$ cat config.mk
export PLATFORM = asap7
export DESIGN_NAME = lu_repair_scheduler_flat
export DESIGN_NICKNAME = d
export VERILOG_FILES = /design/src/rtl/lu_repair_scheduler_pkg.sv /design/src/rtl/lu_repair_scheduler_if.sv /design/src/rtl/lu_repair_scheduler_golden.sv /design/src/rtl/lu_repair_scheduler.sv /design/src/flat_wrapper.sv
export SDC_FILE = /design/constraint.sdc
export NUM_CORES = 1
export LEC_CHECK = 0
export ABC_CLOCK_PERIOD_IN_PS = 510
export BUFFER_PORTS_ARGS = -buffer_cell BUFx2_ASAP7_75t_R
export CORE_MARGIN = 1
export CORE_UTILIZATION = 40
export CORNER = WC
export CTS_CLUSTER_SIZE = 14
export DETAILED_ROUTE_END_ITERATION = 10
export PLACE_DENSITY = 0.57
export REMOVE_ABC_BUFFERS = 1
export SYNTH_ARGS = -nofsm -noshare
export SYNTH_HDL_FRONTEND = slang
export SYNTH_SLANG_ARGS = --single-unit
$ cat constraint.sdc
# times in ps, capacitances in fF
create_clock -name clk -period 510 [get_ports clk]
set_clock_uncertainty 10 [all_clocks]
set_input_delay 51 -clock clk [delete_from_list [all_inputs] [get_ports clk]]
set_output_delay 51 -clock clk [all_outputs]
set_load 1 [all_outputs]
$ cat src/rtl/lu_repair_scheduler_pkg.sv
// Shared types and constants for the logic-unit repair scheduler.
// Holds the FSM state enum, the unit function encodings and the last sweep vector index.
package lu_sched_pkg;

   typedef enum logic [1:0] {
      ST_IDLE    = 2'd0,
      ST_HOST    = 2'd1,
      ST_T_APPLY = 2'd2,
      ST_T_CHECK = 2'd3
   } sched_state_e;

   localparam logic [1:0] LU_AND  = 2'd0;
   localparam logic [1:0] LU_OR   = 2'd1;
   localparam logic [1:0] LU_XOR  = 2'd2;
   localparam logic [1:0] LU_NAND = 2'd3;

   localparam logic [5:0] VEC_LAST = 6'd63;

endpackage

$ cat src/rtl/lu_repair_scheduler_if.sv
// Host evaluation handshake between the SPI command decoder and the scheduler.
// The master is the decoder side; the slave is the scheduler.
interface lu_repair_scheduler_if;
   logic       host_req;
   logic [1:0] host_func;
   logic [1:0] host_a;
   logic [1:0] host_b;
   logic       host_gnt;
   logic [1:0] host_result;

   modport master (
      output host_req, host_func, host_a, host_b,
      input  host_gnt, host_result
   );

   modport slave (
      input  host_req, host_func, host_a, host_b,
      output host_gnt, host_result
   );
endinterface

$ cat src/rtl/lu_repair_scheduler_golden.sv
// Reference 2-bit logic unit used to judge the self-test responses.
// Purely combinational; mirrors the function encoding in lu_sched_pkg.
module lu_golden
   import lu_sched_pkg::*;
(
   input  logic [1:0] func_i,
   input  logic [1:0] a_i,
   input  logic [1:0] b_i,
   output logic [1:0] result_o
);

   always_comb begin
      result_o = 2'b00;
      case (func_i)
         LU_AND:  result_o = a_i & b_i;
         LU_OR:   result_o = a_i | b_i;
         LU_XOR:  result_o = a_i ^ b_i;
         LU_NAND: result_o = ~(a_i & b_i);
         default: result_o = 2'b00;
      endcase
   end

endmodule

$ cat src/rtl/lu_repair_scheduler.sv
// Shares the primary/spare logic unit between host requests and a periodic 64-vector self-test,
// switching to the spare after repeated failing sweeps. Optional macro: LU_FAULT_INJECT_EN.
//
// state      | meaning
// ST_IDLE    | waiting; host request wins over a queued sweep
// ST_HOST    | host operands on the bus; second phase registers result and grants
// ST_T_APPLY | drive sweep vector vec onto the units
// ST_T_CHECK | compare selected unit against golden, advance or end the sweep
module lu_repair_scheduler
   import lu_sched_pkg::*;
#(
   parameter int unsigned TEST_PERIOD = 12_500_000,
   parameter int unsigned FAIL_LIMIT  = 2
) (
   input  logic                   clk,
   input  logic                   reset_n,
   lu_repair_scheduler_if.slave   host,
   output logic [1:0]             lu_func,
   output logic [1:0]             lu_a,
   output logic [1:0]             lu_b,
   input  logic [1:0]             lu_result_main,
   input  logic [1:0]             lu_result_spare,
`ifdef LU_FAULT_INJECT_EN
   input  logic                   inject_fault,
`endif
   output logic                   use_spare,
   output logic                   error_flag,
   output logic                   fatal,
   output logic                   test_busy
);

   localparam int unsigned   TW         = (TEST_PERIOD > 1) ? $clog2(TEST_PERIOD) : 1;
   localparam logic [TW-1:0] TIMER_LAST = TW'(TEST_PERIOD - 1);
   localparam logic [3:0]    FAIL_LIM   = 4'(FAIL_LIMIT);

   sched_state_e  state_q, resume_q;
   logic          host_ph_q;
   logic [5:0]    vec_q;
   logic          sweep_fail_q;
   logic [3:0]    fail_cnt_q;
   logic          pending_q;
   logic [TW-1:0] timer_q;
   logic [1:0]    cap_func_q, cap_a_q, cap_b_q;
   logic [1:0]    lu_func_q, lu_a_q, lu_b_q;
   logic          host_gnt_q;
   logic [1:0]    host_result_q;
   logic          use_spare_q, error_flag_q, fatal_q, test_busy_q;

   logic [1:0]    golden_res;
   logic [1:0]    main_res;
   logic [1:0]    sel_res;
   logic          mismatch;
   logic          timer_wrap;
   logic          sweep_start;
   logic [3:0]    fail_cnt_d;
   logic          limit_hit;

   lu_golden u_golden (
      .func_i   (lu_func_q),
      .a_i      (lu_a_q),
      .b_i      (lu_b_q),
      .result_o (golden_res)
   );

   always_comb begin
      main_res = lu_result_main;
`ifdef LU_FAULT_INJECT_EN
      main_res = lu_result_main ^ {1'b0, inject_fault};
`endif
      sel_res     = use_spare_q ? lu_result_spare : main_res;
      mismatch    = (sel_res != golden_res);
      timer_wrap  = (timer_q == TIMER_LAST);
      sweep_start = (state_q == ST_IDLE) && !host.host_req && pending_q;
      // Counter outcome if this cycle closes the sweep (includes the current compare).
      if (sweep_fail_q || mismatch)
         fail_cnt_d = (fail_cnt_q == 4'd15) ? 4'd15 : fail_cnt_q + 4'd1;
      else
         fail_cnt_d = 4'd0;
      limit_hit = (fail_cnt_d >= FAIL_LIM);
   end

   always_ff @(posedge clk or negedge reset_n) begin
      if (!reset_n) begin
         state_q       <= ST_IDLE;
         resume_q      <= ST_IDLE;
         host_ph_q     <= 1'b0;
         vec_q         <= '0;
         sweep_fail_q  <= 1'b0;
         fail_cnt_q    <= '0;
         pending_q     <= 1'b0;
         timer_q       <= '0;
         cap_func_q    <= '0;
         cap_a_q       <= '0;
         cap_b_q       <= '0;
         lu_func_q     <= '0;
         lu_a_q        <= '0;
         lu_b_q        <= '0;
         host_gnt_q    <= 1'b0;
         host_result_q <= '0;
         use_spare_q   <= 1'b0;
         error_flag_q  <= 1'b0;
         fatal_q       <= 1'b0;
         test_busy_q   <= 1'b0;
      end else begin
         host_gnt_q <= 1'b0;
         timer_q    <= timer_wrap ? '0 : timer_q + TW'(1);
         pending_q  <= timer_wrap | (pending_q & ~sweep_start);

         case (state_q)
            ST_IDLE: begin
               if (host.host_req) begin
                  cap_func_q <= host.host_func;
                  cap_a_q    <= host.host_a;
                  cap_b_q    <= host.host_b;
                  lu_func_q  <= host.host_func;
                  lu_a_q     <= host.host_a;
                  lu_b_q     <= host.host_b;
                  host_ph_q  <= 1'b1;
                  resume_q   <= ST_IDLE;
                  state_q    <= ST_HOST;
               end else if (pending_q) begin
                  vec_q        <= '0;
                  sweep_fail_q <= 1'b0;
                  test_busy_q  <= 1'b1;
                  state_q      <= ST_T_APPLY;
               end
            end

            ST_HOST: begin
               // A mid-sweep slot enters in phase 0 and spends one cycle driving the bus.
               if (!host_ph_q) begin
                  lu_func_q <= cap_func_q;
                  lu_a_q    <= cap_a_q;
                  lu_b_q    <= cap_b_q;
                  host_ph_q <= 1'b1;
               end else begin
                  host_result_q <= sel_res;
                  host_gnt_q    <= 1'b1;
                  state_q       <= resume_q;
               end
            end

            ST_T_APPLY: begin
               lu_func_q <= vec_q[5:4];
               lu_a_q    <= vec_q[3:2];
               lu_b_q    <= vec_q[1:0];
               state_q   <= ST_T_CHECK;
            end

            ST_T_CHECK: begin
               if (mismatch) begin
                  sweep_fail_q <= 1'b1;
                  error_flag_q <= 1'b1;
               end
               if (vec_q == VEC_LAST) begin
                  if (limit_hit && !use_spare_q) begin
                     use_spare_q <= 1'b1;
                     fail_cnt_q  <= 4'd0;
                  end else begin
                     fail_cnt_q <= fail_cnt_d;
                     if (limit_hit)
                        fatal_q <= 1'b1;
                  end
                  test_busy_q <= 1'b0;
                  state_q     <= ST_IDLE;
               end else begin
                  vec_q <= vec_q + 6'd1;
                  if (host.host_req) begin
                     cap_func_q <= host.host_func;
                     cap_a_q    <= host.host_a;
                     cap_b_q    <= host.host_b;
                     host_ph_q  <= 1'b0;
                     resume_q   <= ST_T_APPLY;
                     state_q    <= ST_HOST;
                  end else begin
                     state_q <= ST_T_APPLY;
                  end
               end
            end

            default: state_q <= ST_IDLE;
         endcase
      end
   end

   assign host.host_gnt    = host_gnt_q;
   assign host.host_result = host_result_q;
   assign lu_func          = lu_func_q;
   assign lu_a             = lu_a_q;
   assign lu_b             = lu_b_q;
   assign use_spare        = use_spare_q;
   assign error_flag       = error_flag_q;
   assign fatal            = fatal_q;
   assign test_busy        = test_busy_q;

endmodule

$ cat src/flat_wrapper.sv
// flat-port wrapper written by rule: the top's interface ports become plain ports
module lu_repair_scheduler_flat import lu_sched_pkg::*;
#(
   parameter int unsigned TEST_PERIOD = 12_500_000,
   parameter int unsigned FAIL_LIMIT  = 2
)
  (clk, reset_n, lu_func, lu_a, lu_b, lu_result_main, lu_result_spare, use_spare, error_flag, fatal, test_busy, host_host_req, host_host_func, host_host_a, host_host_b, host_host_gnt, host_host_result);
  lu_repair_scheduler_if host_i ();
  input  logic clk;
  input  logic reset_n;
  output logic [1:0] lu_func;
  output logic [1:0] lu_a;
  output logic [1:0] lu_b;
  input  logic [1:0] lu_result_main;
  input  logic [1:0] lu_result_spare;
  output logic use_spare;
  output logic error_flag;
  output logic fatal;
  output logic test_busy;
  input wire logic [$bits(host_i.host_req)-1:0] host_host_req;
  input wire logic [$bits(host_i.host_func)-1:0] host_host_func;
  input wire logic [$bits(host_i.host_a)-1:0] host_host_a;
  input wire logic [$bits(host_i.host_b)-1:0] host_host_b;
  output wire logic [$bits(host_i.host_gnt)-1:0] host_host_gnt;
  output wire logic [$bits(host_i.host_result)-1:0] host_host_result;
  assign host_i.host_req = host_host_req;
  assign host_i.host_func = host_host_func;
  assign host_i.host_a = host_host_a;
  assign host_i.host_b = host_host_b;
  assign host_host_gnt = host_i.host_gnt;
  assign host_host_result = host_i.host_result;
  lu_repair_scheduler #(.TEST_PERIOD(TEST_PERIOD), .FAIL_LIMIT(FAIL_LIMIT)) u_core (.clk(clk), .reset_n(reset_n), .host(host_i), .lu_func(lu_func), .lu_a(lu_a), .lu_b(lu_b), .lu_result_main(lu_result_main), .lu_result_spare(lu_result_spare), .use_spare(use_spare), .error_flag(error_flag), .fatal(fatal), .test_busy(test_busy));
endmodule
==> summary.log, run 1 <==
INFO  place          place_area=53.76um2
INFO  timing         final-max-slew-violation-count=0
INFO  place          place_worst_setup_slack=46.45ps
INFO  clock_network  numCtsBuffers=9
INFO  setup_path     critical_path_sink_type=flip-flop
INFO  clock_network  tritoncts=built
INFO  floorplan      rows=39
INFO  routing        drt_drc_violations_left=0
INFO  layout         layout.cell_area.non_filler=56.26um2
INFO  routing        finalWirelength=836um
INFO  timing         rsz0062_at_grt=no
INFO  clock_network  cts.sinks=59
INFO  floorplan      die_width=12.76um
INFO  clock_network  cts_max_path_buffers=2
INFO  floorplan      die_y=12.76um
INFO  worst_hold_path hold_depth=3
INFO  power          total_leakage_power=547.6nW
INFO  layout         area.growth.synth_to_final=21.54%
INFO  timing         fraction_of_the_cycle_the_final_worst_path_needs=91.02%
INFO  synthesis      synth-async-reset-ratio=100.0%
INFO  routing        dr_wl_m3=401um
INFO  layout         final_core_utilization=49.97%
INFO  routing        dr_wl_m4=52um
INFO  global_route   gr-total-overflow=0
INFO  synthesis      syn_area=46.29um2
INFO  setup_path     critical_path_cell_count=5
INFO  timing         min_period=464.2ps
INFO  setup_path     timing.critical_path.slowest_cell_delay=107ps
INFO  layout         final_net_count=436
INFO  timing         final_hold_viol_count=0
INFO  routing        drt-pass1-iter-count=3
INFO  clock_network  ctsHtreeMaxLevel=3
INFO  place          post-dp-hpwl=613.8um
INFO  power          combPwrFrac=45.8%
INFO  floorplan      initial_core_util=41.12%
INFO  global_route   grt_first_pass_wirelength=1408um
INFO  routing        routed_length_per_placed_instance=1.652um
INFO  routing        m2Wirelength=359um
INFO  place          port-buffer-count=25
INFO  global_route   largest_net_degree_at_the_start_of_global_routing=40
INFO  layout         share_of_post_route_cells_with_drive_strength_above_1=35.51%
INFO  setup_path     critical-path-top-cell-by-count=OR3x1_ASAP7_75t_R
INFO  routing        drt-initial-drc-count=75
INFO  setup_path     cp_max_fo=7
INFO  setup_path     timing.setup.critical_path_class=flip-flop to flip-flop
INFO  place          final_weighted_congestion_in_routability_driven_placement=0.5491
INFO  global_route   grt_util_all_layers=6.689%
INFO  routing        vias_after_detailed_routing=3199
INFO  timing         achievable-frequency=2154MHz
INFO  clock_network  cts_root_buffer=BUFx4_ASAP7_75t_R
INFO  setup_path     cpLargestDelayFamily=simple AND/OR/NAND/NOR gates
INFO  setup_path     worst_r2r_path_depth=5
INFO  layout         layout_common_cells=DFFASRHQNx1_ASAP7_75t_R (59), TIEHIx1_ASAP7_75t_R (59), BUFx2_ASAP7_75t_R (58), INVx1_ASAP7_75t_R (30), NAND2x1_ASAP7_75t_R (26)
INFO  synthesis      post_synth.cell_area_avg=0.1503um2
INFO  setup_path     critical_path_buffers_and_inverters=1
INFO  timing         maxSlewHeadroom=42.37%
INFO  synthesis      ys_warn_count=1
INFO  synthesis      ys_dominant_reg_cell=DFFASRHQNx1_ASAP7_75t_R
INFO  timing         timing_worst_slew_pin_value=184.4ps
INFO  setup_path     crit_required=558ps
INFO  routing        topRoutingLayerUsed=M5
INFO  global_route   vias_in_the_first_global_route=3005
INFO  power          design_power_total=0.4015mW
INFO  setup_path     setup.worst_path.start_class=flip-flop
INFO  clock_network  clkLatencyLatePin=89ps
INFO  floorplan      fp.dieArea=162.7um2
INFO  worst_hold_path min-delay-path-class=input pin to flip-flop
INFO  synthesis      synthDistinctLibCells=31
INFO  setup_path     critical_path_arrival=512ps
INFO  power          switching_share_of_total_power=37.28%
INFO  timing         setup_slack=45.79ps
INFO  layout         diode_insertion_count_for_antenna_repair=0
INFO  synthesis      yosysSeqAreaShare=48.31%
INFO  power          clock_share_of_power=20.3%
INFO  power          switchingPower=0.1497mW
INFO  floorplan      io_pins=26
INFO  routing        detail-route-antenna-nets=0
INFO  job            max-cap-violations=0
INFO  power          power.sequential.fraction=33.9%
INFO  clock_network  cts.repair_timing.setup_buffer_count=0
INFO  synthesis      number_of_flip_flops_and_latches_in_the_synthesized_netlist=59
INFO  setup_path     critical_path_cell_by_cell=OR5x1 -> OR3x1 -> BUFx2 -> OR3x1 -> XOR2x2
INFO  routing        avgViaCountPerCell=6.322
INFO  timing         finalSetupViolCount=0
INFO  clock_network  ctsResizeCount=0
INFO  power          p_per_area=7136nW/um2
INFO  run_status     run_status=complete, no violations
INFO  synthesis      syn_inst=308
INFO  power          ir_drop=0.002566V
INFO  clock_network  clk_transition_reported_paths=31ps
INFO  setup_path     critPathSlowestCell=DFFASRHQNx1_ASAP7_75t_R
INFO  power          cell_internal_pwr=0.2513mW
INFO  floorplan      core_area=112.6um2
==> worst reg2reg max path: cells and delay by family (launching register included) <==
kind | cells | stage delay (ps)
and+or+nand+nor | 3 | 206
DFF | 1 | 107
buffers and inverters | 1 | 58
xor gates and xnor gates | 1 | 53
==> cells in the mapped netlist (all sizes together) (7+ instances only) <==
master	count	area, um2
OA21	17	1.735
INV	30	1.312
AND4	7	0.7144
OR4	8	0.8165
OR2	12	1.050
BUF	14	1.035
NAND2	26	2.274
DFFASRHQN	59	22.37
AO21	15	1.312
AND2	14	1.283
AND3	9	0.8019
XOR2	11	1.764
NOR2	10	0.8748
OA211	15	1.750
OR3	17	1.487
OAI21	18	2.100
==> layer usage <==
metal | vias up | global-route usage [%]
M5 | 0 | 2.659
M4 | 24 | 1.482
M3 | 133 | 12.59
M6 | 0 | 0
M7 | - | 0
M1 | 1238 | -
M2 | 1804 | 16.31
==> area by class of cell <==
| cell class | instances | area [um2] |
|---|---|---|
| fillers | 612 | 56.32 |
| flip-flops and latches | 59 | 22.37 |
| multi-input cells | 204 | 21.53 |
| repair buffers | 60 | 4.491 |
| tie cells | 59 | 2.581 |
| well taps | 78 | 2.274 |
| clock buffers | 13 | 1.473 |
| inverters | 30 | 1.312 |
| clock inverters | 3 | 0.2333 |
==> cell families after synthesis <==
logic type      Yosys count  share of synthesized area, %
simple gates            112                         22.55
compound gates           78                         19.18
flops                    59                         48.31
buf+inv                  44                         5.071
xor+xnor                 13                         4.504
fa+ha+maj                 1                        0.2835
other cells               1                       0.09449
==> state kept, by name (all words and copies together) (netlist names), 2 cells and up <==
name                     cells
u_core.state_q               2
u_core.lu_func               2
u_core.lu_a                  2
u_core.vec_q                 6
u_core.cap_a_q               2
u_core.cap_func_q            2
u_core.host.host_result      2
u_core.timer_q              24
u_core.lu_b                  2
u_core.cap_b_q               2
u_core.fail_cnt_q            4
==> worst paths after layout <==
| check | slack, ps | end | start |
|---|---|---|---|
| setup / recovery | 46 | u_core.timer_q[16] | u_core.timer_q[2] |
| hold / removal | 17 | u_core.cap_func_q[1] | host_host_func[1] |
| setup reg to reg | 46 | u_core.timer_q[16] | u_core.timer_q[2] |
| hold reg to reg | 75 | u_core.sweep_fail_q | u_core.sweep_fail_q |
| max in group asynchronous | 328 | u_core.cap_func_q[0] | reset_n |
| min in group asynchronous | 22 | u_core.cap_b_q[0] | reset_n |
==> power groups by stage <==
stage	Sequential [mW]	Clock, mW	Combinational (mW)
6_report	0.136	0.0814	0.184
5_1_grt	0.138	0.0872	0.195
4_1_cts	0.137	0.0831	0.185
3_5_place_dp	0.139	0	0.183
3_3_place_gp	0.138	0	0.182
2_1_floorplan	0.148	0	0.134
==> metrics by stage <==
| stage | setup TNS, ps | cells | hold slack (ps) |
|---|---|---|---|
| floorplan | -338.3 | 352 | 12.75 |
| global placement | 0 | 479 | 72.52 |
| detailed placement | 0 | 479 | 72.87 |
| CTS | 0 | 506 | 13.81 |
| global route | 0 | 506 | 12.01 |
| finish | 0 | 506 | 17.33 |
==> repair_timing <==
item	4_1_cts	5_1_grt
endpoints found under the hold margin	47	0
hold buffers	11	0
setup endpoints to repair	0	0
No activity file was read; power rests on OpenSTA's default activity.
==> inputs of run 2 (changes only) <==
--- a/config.mk
+++ b/config.mk
@@ -13,6 +13,7 @@
 export CTS_CLUSTER_SIZE = 14
 export DETAILED_ROUTE_END_ITERATION = 10
 export PLACE_DENSITY = 0.57
+export RECOVER_POWER = 100
 export REMOVE_ABC_BUFFERS = 1
 export SYNTH_ARGS = -nofsm -noshare
 export SYNTH_HDL_FRONTEND = slang
==> run 2 against run 1 <==
Combinational power barely moved. Register-to-register slack barely moved. Sequential share of layout area rose by 0.083 points. Worst setup slack barely moved. Critical path depth did not move. Power fell by 0.30%. Count of clock-buffer cells in the layout did not move. Global-route usage did not move. Die area did not move. Core utilization fell by 0.10 points. Maximum frequency did not move. Final cell count did not move. Critical path type unchanged. Critical endpoint unchanged.
==> summary.log, run 2 (synthesis gave the netlist of run 1 again) <==
INFO  run_status     run_status=complete, no violations
INFO  setup_path     crit-reg2reg-launch=u_core.timer_q[2]
INFO  global_route   grt_util_all_layers=6.689%
INFO  floorplan      die_width=12.76um
INFO  timing         rsz0062_at_grt=no
INFO  layout         instances_no_fill=506
INFO  layout         share_of_post_route_cells_with_drive_strength_above_1=35.51%
INFO  global_route   largest_net_degree_at_the_start_of_global_routing=40
INFO  layout         top_regs=u_core.timer_q: 24 flops, u_core.vec_q: 6 flops, u_core.fail_cnt_q: 4 flops
INFO  floorplan      initial_core_util=41.12%
INFO  setup_path     crit_required=558ps
INFO  setup_path     timing.critical_path.slowest_cell_delay=107ps
INFO  timing         achievable-frequency=2154MHz
INFO  power          clock_share_of_power=20.3%
INFO  setup_path     cpLargestDelayFamily=simple AND/OR/NAND/NOR gates
INFO  floorplan      core_area=112.6um2
INFO  routing        routed_length_per_placed_instance=1.652um
INFO  timing         final-max-slew-violation-count=0
INFO  place          dp.cells=479
INFO  power          switchingPower=0.1495mW
INFO  floorplan      io_pins=26
INFO  clock_network  cts_max_path_buffers=2
INFO  clock_network  cts_root_buffer=BUFx4_ASAP7_75t_R
INFO  routing        drt-pass1-iter-count=3
INFO  setup_path     critical_path_cell_count=5
INFO  global_route   gr-total-overflow=0
INFO  place          port-buffer-count=25
INFO  power          cell_internal_pwr=0.2502mW
INFO  power          ir_drop=0.002565V
INFO  routing        drt_drc_violations_left=0
INFO  routing        finalWirelength=836um
INFO  job            max-cap-violations=0
INFO  routing        vias_after_detailed_routing=3199
INFO  timing         finalSetupViolCount=0
INFO  clock_network  numCtsBuffers=9
INFO  clock_network  clkLatencyLatePin=89ps
INFO  timing         setup_tns=0ps
INFO  routing        drt-initial-drc-count=75
INFO  clock_network  ctsHtreeMaxLevel=3
INFO  timing         final_hold_viol_count=0
INFO  clock_network  cts.sinks=59
INFO  layout         layout.cell_area.non_filler=56.15um2
INFO  floorplan      rows=39
INFO  layout         diode_insertion_count_for_antenna_repair=0
INFO  power          power.sequential.fraction=34.1%
INFO  setup_path     critical_path_cell_by_cell=OR5x1 -> OR3x1 -> BUFx2 -> OR3x1 -> XOR2x2
INFO  layout         layout_commonest_cell=BUFx2_ASAP7_75t_R
INFO  clock_network  cts.repair_timing.setup_buffer_count=0
INFO  timing         setup_slack=45.79ps
INFO  power          combPwrFrac=45.6%
INFO  setup_path     critical_path_buffers_and_inverters=1
INFO  layout         largest_register_ff_count=24
INFO  worst_hold_path min-delay-path-class=input pin to flip-flop
INFO  power          total_leakage_power=543.8nW
INFO  layout         regMostFlops=u_core.timer_q
INFO  layout         final_core_utilization=49.87%
INFO  timing         maxSlewHeadroom=16.59%
INFO  clock_network  clk_transition_reported_paths=31ps
INFO  place          place_worst_setup_slack=46.45ps
INFO  layout         area.growth.synth_to_final=21.29%
INFO  global_route   vias_in_the_first_global_route=3005
INFO  power          p_per_area=7129nW/um2
INFO  setup_path     critical-path-top-cell-by-count=OR3x1_ASAP7_75t_R
INFO  timing         min_period=464.2ps
INFO  setup_path     critical_path_arrival=512ps
INFO  timing         fraction_of_the_cycle_the_final_worst_path_needs=91.02%
INFO  timing         timing_worst_slew_pin_value=266.9ps
INFO  setup_path     critPathSlowestCell=DFFASRHQNx1_ASAP7_75t_R
INFO  place          post-dp-hpwl=613.8um
INFO  layout         layout_common_cells=BUFx2_ASAP7_75t_R (62), DFFASRHQNx1_ASAP7_75t_R (59), TIEHIx1_ASAP7_75t_R (59), INVx1_ASAP7_75t_R (30), NAND2x1_ASAP7_75t_R (26)
INFO  setup_path     setup.worst_path.start_class=flip-flop
INFO  worst_hold_path worst_hold_startpoint=host_host_func[1]
INFO  clock_network  ctsResizeCount=0
INFO  floorplan      fp.dieArea=162.7um2
INFO  worst_hold_path hold_depth=3
INFO  floorplan      die_y=12.76um
INFO  routing        detail-route-antenna-nets=0
INFO  power          design_power_total=0.4003mW
INFO  setup_path     worst_r2r_path_depth=5
INFO  timing         hold_ws=17.33ps
INFO  routing        avgViaCountPerCell=6.322
INFO  global_route   grt_first_pass_wirelength=1408um
INFO  setup_path     worst_setup_path_startpoint=u_core.timer_q[2]
INFO  setup_path     cp_max_fo=7
INFO  clock_network  tritoncts=built
INFO  setup_path     critical_path_sink_type=flip-flop
INFO  place          final_weighted_congestion_in_routability_driven_placement=0.5491
INFO  place          place_area=53.76um2
INFO  setup_path     timing.setup.critical_path_class=flip-flop to flip-flop
INFO  power          switching_share_of_total_power=37.35%
INFO  layout         final_net_count=436
==> run 2: power groups by stage <==
stage,Sequential (mW),Clock (mW),Combinational [mW]
floorplan,0.148,0,0.134
finish,0.136,0.0814,0.183
detailed placement,0.139,0,0.183
CTS,0.137,0.0831,0.185
global route,0.138,0.0872,0.194
global placement,0.138,0,0.182
==> run 2: path summary, 6_finish.rpt <==
check / end / slack [ps]
worst min-delay path: u_core.cap_func_q[1] / 17
min in group asynchronous: u_core.cap_b_q[0] / 49
worst max-delay path: u_core.timer_q[16] / 46
worst max register to register: u_core.timer_q[16] / 46
max in group asynchronous: u_core.fail_cnt_q[2] / 260
worst min register to register: u_core.sweep_fail_q / 75
==> run 2: tightest hold or removal path: cells and delay by family <==
family,cells,cell delay [ps]
buf+inv,2,54
compound gates,1,36
==> run 2: routing by layer <==
metal | track usage, % | routed length [um] | vias to the layer above
M1 | - | - | 1238
M2 | 16.31 | 359 | 1804
M3 | 12.59 | 400 | 133
M4 | 1.482 | 52 | 24
M5 | 2.659 | 23 | 0
M6 | 0 | 0 | 0
M7 | 0 | 0 | -
==> run 2: cell type report <==
class                   instances  area, um2
inverters                      30      1.312
flip-flops and latches         59      22.37
clock inverters                 3     0.2333
multi-input cells             204      21.53
repair buffers                 60      4.374
fillers                       612      56.44
tie cells                      59      2.581
well taps                      78      2.274
clock buffers                  13      1.473
==> run 2: timing repair <==
| action | CTS | global route |
|---|---|---|
| hold endpoints to repair | 47 | 0 |
| hold buffers | 11 | 0 |
| endpoints found under the setup margin | 0 | 0 |
==> inputs of run 3 (changes only) <==
--- a/config.mk
+++ b/config.mk
@@ -8,11 +8,11 @@
 export ABC_CLOCK_PERIOD_IN_PS = 510
 export BUFFER_PORTS_ARGS = -buffer_cell BUFx2_ASAP7_75t_R
 export CORE_MARGIN = 1
-export CORE_UTILIZATION = 40
+export CORE_UTILIZATION = 45
 export CORNER = WC
 export CTS_CLUSTER_SIZE = 14
 export DETAILED_ROUTE_END_ITERATION = 10
-export PLACE_DENSITY = 0.57
+export PLACE_DENSITY = 0.62
 export RECOVER_POWER = 100
 export REMOVE_ABC_BUFFERS = 1
 export SYNTH_ARGS = -nofsm -noshare
==> run 3 against run 2 <==
Global-route usage grew 0.47 points. Count of clock-buffer cells in the layout grew 1. Core utilization rose by 5.8 points. Largest cell class unchanged. Non-clock buffer count rose by 5. Via count about the same. Sequential power about the same. The run now ends with slew limit unresolved. Combinational power is essentially flat. Register-to-register slack got worse by 24 ps. Clock power is 13% lower.
==> summary.log, run 3 (synthesis gave the netlist of run 1 again) <==
INFO  routing        routed_length_per_placed_instance=1.607um
INFO  timing         hold_ws=12.27ps
INFO  run_status     run_status=finished, violations left
INFO  routing        detail-route-antenna-nets=0
INFO  clock_network  ctsHtreeMaxLevel=3
INFO  timing         maxSlewHeadroom=-12.17%
INFO  routing        vias_after_detailed_routing=3200
INFO  setup_path     cp_max_fo=11
INFO  setup_path     setup.worst_path.start_class=flip-flop
INFO  layout         regMostFlops=u_core.timer_q
INFO  routing        dr_wl_m3=390um
INFO  timing         min_period=487.8ps
INFO  floorplan      initial_core_util=45.89%
INFO  layout         area.growth.synth_to_final=21.23%
INFO  timing         finalSetupViolCount=0
INFO  clock_network  tritoncts=built
INFO  layout         multi_input_area=21.53um2
INFO  global_route   vias_in_the_first_global_route=2901
INFO  routing        drt_drc_violations_left=0
INFO  global_route   grt_first_pass_wirelength=1373um
INFO  layout         share_of_post_route_cells_with_drive_strength_above_1=36.11%
INFO  clock_network  ctsResizeCount=0
INFO  place          port-buffer-count=25
INFO  routing        dr_wl_m4=56um
INFO  routing        drt-pass1-iter-count=3
INFO  power          total_leakage_power=543.7nW
INFO  power          design_power_total=0.3874mW
INFO  global_route   largest_net_degree_at_the_start_of_global_routing=55
INFO  timing         fraction_of_the_cycle_the_final_worst_path_needs=95.66%
INFO  routing        m2Wirelength=346um
INFO  place          final_weighted_congestion_in_routability_driven_placement=0.5335
INFO  floorplan      rows=37
INFO  global_route   gr-total-overflow=0
INFO  timing         final-max-slew-violation-count=55
INFO  routing        finalWirelength=813um
INFO  floorplan      io_pins=26
INFO  floorplan      die_width=12.14um
INFO  routing        drt-initial-drc-count=72
INFO  clock_network  cts_max_path_buffers=2
INFO  layout         filler_cell_count=566
INFO  global_route   grt_util_all_layers=7.157%
INFO  floorplan      core_area=100.9um2
INFO  timing         achievable-frequency=2050MHz
INFO  place          place_worst_setup_slack=33.34ps
INFO  routing        avgViaCountPerCell=6.324
INFO  place          post-dp-hpwl=599.2um
INFO  layout         largest_register_ff_count=24
INFO  timing         final_hold_viol_count=0
INFO  layout         layout_common_cells=BUFx2_ASAP7_75t_R (76), DFFASRHQNx1_ASAP7_75t_R (59), TIEHIx1_ASAP7_75t_R (59), INVx1_ASAP7_75t_R (30), NAND2x1_ASAP7_75t_R (26)
INFO  layout         final_net_count=441
INFO  layout         layout_commonest_cell=BUFx2_ASAP7_75t_R
INFO  clock_network  cts_root_buffer=BUFx2_ASAP7_75t_R
INFO  timing         timing_worst_slew_pin_value=359.0ps
INFO  job            max-cap-violations=0
INFO  run_status     violations=slew limit
INFO  timing         setup_tns=0ps
INFO  clock_network  cts.sinks=59
INFO  power          ir_drop=0.002477V
INFO  timing         rsz0062_at_grt=no
INFO  clock_network  numCtsBuffers=9
INFO  setup_path     critical_path_sink_type=flip-flop
INFO  floorplan      die_y=12.14um
INFO  layout         diode_insertion_count_for_antenna_repair=0
INFO  setup_path     crit_required=563ps
INFO  clock_network  clkLatencyLatePin=94ps
INFO  layout         seqCellArea=22.37um2
INFO  setup_path     timing.setup.critical_path_class=flip-flop to flip-flop
INFO  clock_network  clk_transition_reported_paths=44ps
INFO  setup_path     critical_path_arrival=541ps
INFO  floorplan      fp.dieArea=147.4um2
INFO  timing         setup_slack=22.15ps
INFO  layout         top_regs=u_core.timer_q: 24 flops, u_core.vec_q: 6 flops, u_core.fail_cnt_q: 4 flops
INFO  worst_hold_path min-delay-path-class=input pin to flip-flop
INFO  power          p_per_area=6903nW/um2
run 3: repair_timing:
| action | CTS | global route |
|---|---|---|
| hold buffers | 9 | 6 |
| setup buffers | 0 | 0 |
| hold endpoints to repair | 62 | 6 |
run 3: layout make-up:
cell class | instances | area share (%)
sequential | 59 | 39.85
multi-input combinational | 204 | 38.37
timing repair buffer | 65 | 8.444
tie | 59 | 4.599
tap | 74 | 3.845
clock buffer | 14 | 2.416
inverter | 30 | 2.338
clock inverter | 1 | 0.1299
run 3: critical path, cell delays in order (launching register included):
cell	delay [ps]
DFFASRHQNx1_ASAP7_75t_R	113
OR5x1_ASAP7_75t_R	77
OR3x1_ASAP7_75t_R	87
OR4x1_ASAP7_75t_R	77
OR2x2_ASAP7_75t_R	43
XOR2x2_ASAP7_75t_R	49
run 3: worst paths after layout:
check | startpoint | to | slack, ps | cells after the start
hold / removal | host_host_req | u_core.state_q[0] | 12 | 3
hold reg to reg | u_core.error_flag | u_core.error_flag | 70 | 1
max in group asynchronous | reset_n | u_core.use_spare | 276 | 3
min in group asynchronous | reset_n | u_core.timer_q[15] | 47 | 2
setup reg to reg | u_core.timer_q[2] | u_core.timer_q[22] | 22 | 5
setup / recovery | u_core.timer_q[2] | u_core.timer_q[22] | 22 | 5
run 3: per-stage QoR:
| step | std cells | cell area [um2] | utilization [%] |
|---|---|---|---|
| after floorplan | 352 | 47.79 | - |
| after global placement | 476 | 53.67 | 53.20 |
| after detailed placement | 476 | 53.67 | 53.20 |
| after CTS | 500 | 55.75 | 55.27 |
| after global routing | 506 | 56.12 | 55.63 |
| final | 506 | 56.12 | 55.63 |
run 3: routing by layer:
metal / vias up / track usage (%) / share of wire (%)
M4: 20 / 2.311 / 6.9
M3: 132 / 13.11 / 48
M6: 0 / 0 / 0
M2: 1801 / 17.86 / 43
M1: 1247 / - / -
M5: 0 / 2.140 / 2.5
M7: - / 0 / 0
run 3: where the power goes:
| group | internal, mW | total (mW) | switching (mW) |
|---|---|---|---|
| Clock | 0.0340 | 0.0709 | 0.0368 |
| Combinational | 0.0899 | 0.180 | 0.0900 |
| Sequential | 0.117 | 0.136 | 0.0191 |
| Total | 0.241 | 0.387 | 0.146 |
